`src/rtl/rv32i_pipe_regs.sv`:
```
// Purpose : parametrised in-order pipeline-register bank (valid + control word + data word per stage)
//           with stall propagation, automatic bubble insertion, per-stage flush and status counters.
// Latency : instruction accepted at edge t sits in stage i after edge t+i; no extra registering of hold.
// Backpressure: a stall at stage k freezes stages 0..k; in_ready = !hold[0], independent of in_valid/flush.
// Ports   : clk/rst (sync, active-high); in_valid/in_cw/in_dw/in_ready (stage-0 input);
//           stall/flush (one bit per stage); out_valid/out_cw/out_dw (flattened stage contents,
//           stage i at [i*W +: W]); occupancy (popcount of valids); bubble_cnt (saturating count
//           of cycles with the oldest stage empty).
module rv32i_pipe_regs #(
  parameter int DEPTH = 4,
  parameter int CW_W  = 32,
  parameter int DW_W  = 256,
  parameter int CNT_W = 32
) (
  input  logic                       clk,
  input  logic                       rst,
  input  logic                       in_valid,
  input  logic [CW_W-1:0]            in_cw,
  input  logic [DW_W-1:0]            in_dw,
  output logic                       in_ready,
  input  logic [DEPTH-1:0]           stall,
  input  logic [DEPTH-1:0]           flush,
  output logic [DEPTH-1:0]           out_valid,
  output logic [DEPTH*CW_W-1:0]      out_cw,
  output logic [DEPTH*DW_W-1:0]      out_dw,
  output logic [$clog2(DEPTH+1)-1:0] occupancy,
  output logic [CNT_W-1:0]           bubble_cnt
);

  localparam int OCC_W = $clog2(DEPTH+1);

  logic [DEPTH-1:0]           r_valid;
  logic [DEPTH-1:0][CW_W-1:0] r_cw;
  logic [DEPTH-1:0][DW_W-1:0] r_dw;
  logic [CNT_W-1:0]           r_bubble_cnt;
  logic [DEPTH-1:0]           w_hold;
  logic [OCC_W-1:0]           w_occ;

  // Hold ripples from the oldest stage toward stage 0: anything behind a stalled
  // stage must also freeze or it would overwrite the stalled instruction.
  always_comb begin
    logic w_acc;
    w_acc  = 1'b0;
    w_hold = '0;
    for (int i = DEPTH-1; i >= 0; i--) begin
      w_acc     = w_acc | stall[i];
      w_hold[i] = w_acc;
    end
  end

  assign in_ready = !w_hold[0];

  always_ff @(posedge clk) begin
    if (rst) begin
      r_valid <= '0;
      r_cw    <= '0;
      r_dw    <= '0;
    end else begin
      // Stage 0: flush discards whatever is presented, which lets fetch redirect
      // on a mispredict without an extra cycle.
      if (flush[0]) begin
        r_valid[0] <= 1'b0;
        r_cw[0]    <= '0;
        r_dw[0]    <= '0;
      end else if (!w_hold[0]) begin
        r_valid[0] <= in_valid;
        r_cw[0]    <= in_valid ? in_cw : '0;
        r_dw[0]    <= in_valid ? in_dw : '0;
      end

      for (int i = 1; i < DEPTH; i++) begin
        if (flush[i]) begin
          r_valid[i] <= 1'b0;
          r_cw[i]    <= '0;
          r_dw[i]    <= '0;
        end else if (!w_hold[i]) begin
          if (w_hold[i-1]) begin
            // Stage behind us is frozen: advance with a bubble so the same
            // instruction is not duplicated downstream.
            r_valid[i] <= 1'b0;
            r_cw[i]    <= '0;
            r_dw[i]    <= '0;
          end else begin
            r_valid[i] <= r_valid[i-1];
            r_cw[i]    <= r_cw[i-1];
            r_dw[i]    <= r_dw[i-1];
          end
        end
      end
    end
  end

  always_ff @(posedge clk) begin
    if (rst) begin
      r_bubble_cnt <= '0;
    end else if (!r_valid[DEPTH-1] && (r_bubble_cnt != {CNT_W{1'b1}})) begin
      r_bubble_cnt <= r_bubble_cnt + 1'b1;
    end
  end

  always_comb begin
    w_occ = '0;
    for (int i = 0; i < DEPTH; i++) begin
      w_occ = w_occ + OCC_W'(r_valid[i]);
    end
  end

  assign out_valid  = r_valid;
  assign out_cw     = r_cw;
  assign out_dw     = r_dw;
  assign occupancy  = w_occ;
  assign bubble_cnt = r_bubble_cnt;

endmodule

```
`config.mk`:
```
export PLATFORM = asap7
export DESIGN_NAME = rv32i_pipe_regs
export DESIGN_NICKNAME = d
export VERILOG_FILES = /design/src/rtl/rv32i_pipe_regs.sv
export SDC_FILE = /design/constraint.sdc
export NUM_CORES = 2
export LEC_CHECK = 0
export CAP_MARGIN = 10
export CORE_AREA = 3 3 47.8 48
export CORNER = BC
export CTS_CLUSTER_DIAMETER = 25
export DETAILED_ROUTE_END_ITERATION = 7
export DIE_AREA = 0 0 50.8 51
export DONT_BUFFER_PORTS = 1
export MAX_ROUTING_LAYER = M5
export PLACE_DENSITY = 0.64
export RECOVER_POWER = 100
export REMOVE_ABC_BUFFERS = 1
export SLEW_MARGIN = 25
export SYNTH_ARGS = -nofsm -noshare
export SYNTH_HDL_FRONTEND = slang
export SYNTH_SLANG_ARGS = --single-unit
```
`constraint.sdc`:
```
# times in ps, capacitances in fF
create_clock -name clk -period 450 [get_ports clk]
set_input_delay 90 -clock clk [delete_from_list [all_inputs] [get_ports clk]]
set_output_delay 90 -clock clk [all_outputs]
set_load 2 [all_outputs]
```
* Yosys cells after proc, flatten, opt, wreduce, memory -nomap -nowiden
Cells that the tools add are included.
** Word-level totals
- Bits in registers :: 1188
- Input port bits :: 299
- Output and inout port bits :: 1192
** Operators by class
- Add/sub/neg operators :: 4
- Equal/unequal tests :: 1
- Mux-type cells :: 11
- Bitwise logic cells :: 3
- Reductions and logical operators :: 7
** Operators by type and width (count)
- $mux W256 :: 4
- $mux W32 :: 4
- $add A32 B1 Y32 const B :: 1
- $ne A32 B32 Y1 const B :: 1
- $reduce_or A2 Y1 :: 4
- $add A2 B1 Y3 :: 1
- $add A3 B1 Y3 :: 1
- $mux W1 :: 3
- $or A1 B1 Y1 :: 3
- $add A1 B1 Y2 :: 1
- $logic_not A1 Y1 :: 2
- $logic_and A1 B1 Y1 :: 1

* Longest topological paths before layout
- Depth in word-level cells :: 4
- Mapped depth :: 10
- Mapped depth without buffers :: 6

* Worst setup path before layout
Ideal clock, no wire load.
- Kind :: in2out
- Start :: input port stall[1]
- End :: output port in_ready
- Arrival :: 203.1 ps
- Data required time :: 360.0 ps
- Slack :: 156.9 ps
- Stages on the path :: 6
- Buffers on the path :: 3
- Cells stage by stage :: OR3x1 OR2x2 BUFx3 INVx1 BUFx2 BUFx2
** On the way
- Cells in the longest elaborated chain, start to end :: 3
** Ends and longest elaborated chain
- from (decl) :: RTL line 21 : input logic [DEPTH-1:0] stall,
- $or A1 B1 Y1 (2 in a row) :: RTL line 46 : w_acc = w_acc | stall[i];
- $logic_not A1 Y1
- to (decl) :: RTL line 20 : output logic in_ready,
Every way passes these cells.

* Worst setup path in the final report
- Start :: input port stall[1]
- End :: register r_dw (netlist bit out_dw[367])
** On the way
- Cells in the longest elaborated chain, start to end :: 3
** Ends and longest elaborated chain
- $or A1 B1 Y1 (*) :: RTL line 46
- $or A1 B1 Y1 :: RTL line 46
- $mux W256 :: RTL line 77 : if (w_hold[i-1]) begin
- to (signal, indexed assignment) :: RTL line 86 : r_dw[i] <= r_dw[i-1];
- to (decl) :: RTL line 34 : logic [DEPTH-1:0][DW_W-1:0] r_dw;
Mark *: on every way between the ends. The rest lies on a longest branch, timed or not.
A chain may end at the register's enable or synchronous reset.

==> flow_summary.yaml <==
outcome:
  status: "finished, violations left"
  violations: "slew limit, setup timing"
cells_and_area:
  drive_gt1_frac: 0.2456
  fill_cells: 9459
  final_cell_mix: "INVx1, DFFHQNx1, OR3x1"
  fin_nets: 6208
  fin_cells: 6374
  antenna_cells: 0
  final_common_cell: "INVx1"
  final_core_util: 0.3911
  area_delta_synth_final_pct: 4.085
routing:
  vias_per_cell: 8.481
  wl_m3_um: 11940
  vias: 54055
  wl_m2_um: 8810
  routedWlPerCell_um: 4.385
  wl_um: 27950
  drt_first_pass_iters: 4
  ant_nets: 0
  route.m4.wl_um: 5199
  drc: 0
  drtIter0Drc: 1269
  dr.max_layer_used: "M5"
power:
  seqPwrFrac: 0.494
  ir_drop_uv: 5520
  power.density_mw_per_mm2: 10330
  p_leak_nw: 513.0
  swShare: 0.2173
  power_frac_clock: 0.464
  internal_power_mw: 6.307
  power.switching_mw: 1.751
  pwr-share-comb: 0.042
  total_power_mw: 8.058
place:
  placedCellCount: 6240
  hpwl_um: 21600
  io_buffer_count: 0
  gp_congestion: 0.6715
clock_network:
  cts_sinks: 1188
  clkLatencyLatePin_ps: 86
  numCtsBuffers: 61
  cts_max_level: 2
  path_clk_slew_ps: 16
  cts_tree: "done"
  clk_path_buf_depth: 3
  cts-root-buf: "BUFx16f"
sta:
  hold_violations: 0
  rsz0062_at_grt: "no"
  timing.hold.ws_ps: 22.78
  max_slew_margin: -0.005699
  tns_ps: -152.9
  fmax_mhz: 2171
  tightest_slew_ps: 321.8
  fin_worst_skew_ps: 13.37
  setup_ws_ps: -10.62
  setup_viol: 41
  drv_slew: 9
  layout_min_cycle_time_ps: 460.6
  fin_crit_sh: 1.024
global_route:
  grt_usage: 0.1574
  grt_start_max_net_pins: 160
  grt-ovfl-total: 0
  grt_pass1_vias: 44784
  grt_pass1_wl_um: 36710
worst_hold_path:
  hold_path_depth: 3
  hp-class: "primary input to register"
yosys:
  synth_area_um2: 749.5
  yosysTopAreaCell: "DFFHQNx1"
  ys_seq_area_frac: 0.4622
  synthCells: 6187
  ys_types: 35
  synth.ff_latch_count: 1188
  ys_warn_count: 1
  netlist.area_leader.share: 0.4622
  synth_area_leaders: "DFFHQNx1, OA21x2, INVx1"
  postSynthAreaPerCell_um2: 0.1211
floorplan:
  core_area_mm2: 0.001994
  die_h_um: 51
  die-area_mm2: 0.002591
  initial_core_util: 0.3758
  fp-row-count: 165
  dieWidth_um: 50.80
  io_pins: 1491
worst_setup_path:
  setup.worst_path.start_class: "primary input"
  path_max_fanout: 94
  rr_worst_depth: 5
  critPathCaptureType: "register"
  required_ps: 510
  critPathKind: "primary input to register"
  critPathArrivalTime_ps: 521
job:
  cap_viol_max_count: 0
==> per-layer routing <==
layer	up-vias	global-route usage
M1	18839	-
M2	29517	0.2322
M3	4682	0.2231
M4	1017	0.09639
M5	0	0.04758
M6	0	-
M7	-	-
==> synthesized netlist by cell type (all sizes together) <==
master  count
AND4        3
AO31        2
XNOR2       4
FA          1
OA21      582
AND2      582
AND3      305
AOI211      7
AO22      289
OR5         7
OA31        1
BUF       487
OAI21       3
OA211       6
NOR2      592
NOR3        5
AO21      298
OR4        15
AOI21       5
OR2         9
OR3       600
NAND2       5
INV      1191
DFFHQN   1188
==> timing repair <==
action | CTS | global route
setup buffers | 1 | 1
gates resized for setup | 2 | 3
cloned | 0 | 2
hold buffers | 2 | 0
hold endpoints to repair | 9 | 0
endpoints found under the setup margin | 1 | 3
pin swaps | 1 | 1
==> registers in the layout (all words and copies together), names as in the netlist <==
register	count
out_cw	128
out_valid	4
out_dw	1024
bubble_cnt	32
==> critical path: stages <==
cell	delay (ps)
BUFx16f	32
BUFx16f	19
OR3x4	55
BUFx2	22
BUFx6f	16
BUFx2	54
OR3x1	43
OA21x2	15
NOR2x1	8
==> power groups by stage <==
stage               combinational, mW  sequential (mW)  clock, mW
floorplan                       0.179             4.12          0
global placement                0.317             4.12          0
detailed placement              0.324             4.12          0
CTS                             0.326             3.99       3.75
global route                    0.350             3.98       3.85
finish                          0.338             3.98       3.74
==> layout make-up <==
class	instances	area, µm²	share of cell area
flip-flops and latches	1188	346.4	0.4441
clock buffers	102	33.78	0.04331
multi-input cells	3321	315.2	0.4041
well taps	413	12.04	0.01544
clock inverters	14	1.575	0.002019
inverters	1191	52.17	0.06687
repair buffers	145	18.88	0.02420
==> stage by stage <==
| stage | worst slack, ps | instance area (µm²) |
|---|---|---|
| 6_report | -10.62 | 780.1 |
| 5_1_grt | 4.736 | 780.1 |
| 4_1_cts | 1.642 | 778.4 |
| 3_5_place_dp | 7.563 | 742.8 |
| 3_3_place_gp | -10.27 | 740.8 |
| 2_1_floorplan | -1442 | 713.4 |
==> path summary, 6_finish.rpt <==
check                           slack [ps]                         from                          end
worst min register to register          40  bubble_cnt[31]$_SDFFE_PP0P_  bubble_cnt[31]$_SDFFE_PP0P_
worst min-delay path                    23                     in_cw[1]       out_cw[1]$_SDFFE_PP0N_
worst max register to register         189   bubble_cnt[8]$_SDFFE_PP0P_   bubble_cnt[6]$_SDFFE_PP0P_
worst max-delay path                   -11                     stall[1]     out_dw[367]$_SDFFE_PP0N_
==> kinds of logic after synthesis <==
kind of cell	count (synthesis)	share of synthesized area
buffers and inverters	1678	0.1177
AO/OA/AOI/OAI	1193	0.1694
XOR/XNOR	4	0.0008560
adder cells (fa/ha/maj)	1	0.0002724
flip-flops	1188	0.4622
AND/OR/NAND/NOR	2123	0.2496
No activity file was read; power rests on OpenSTA's default activity.
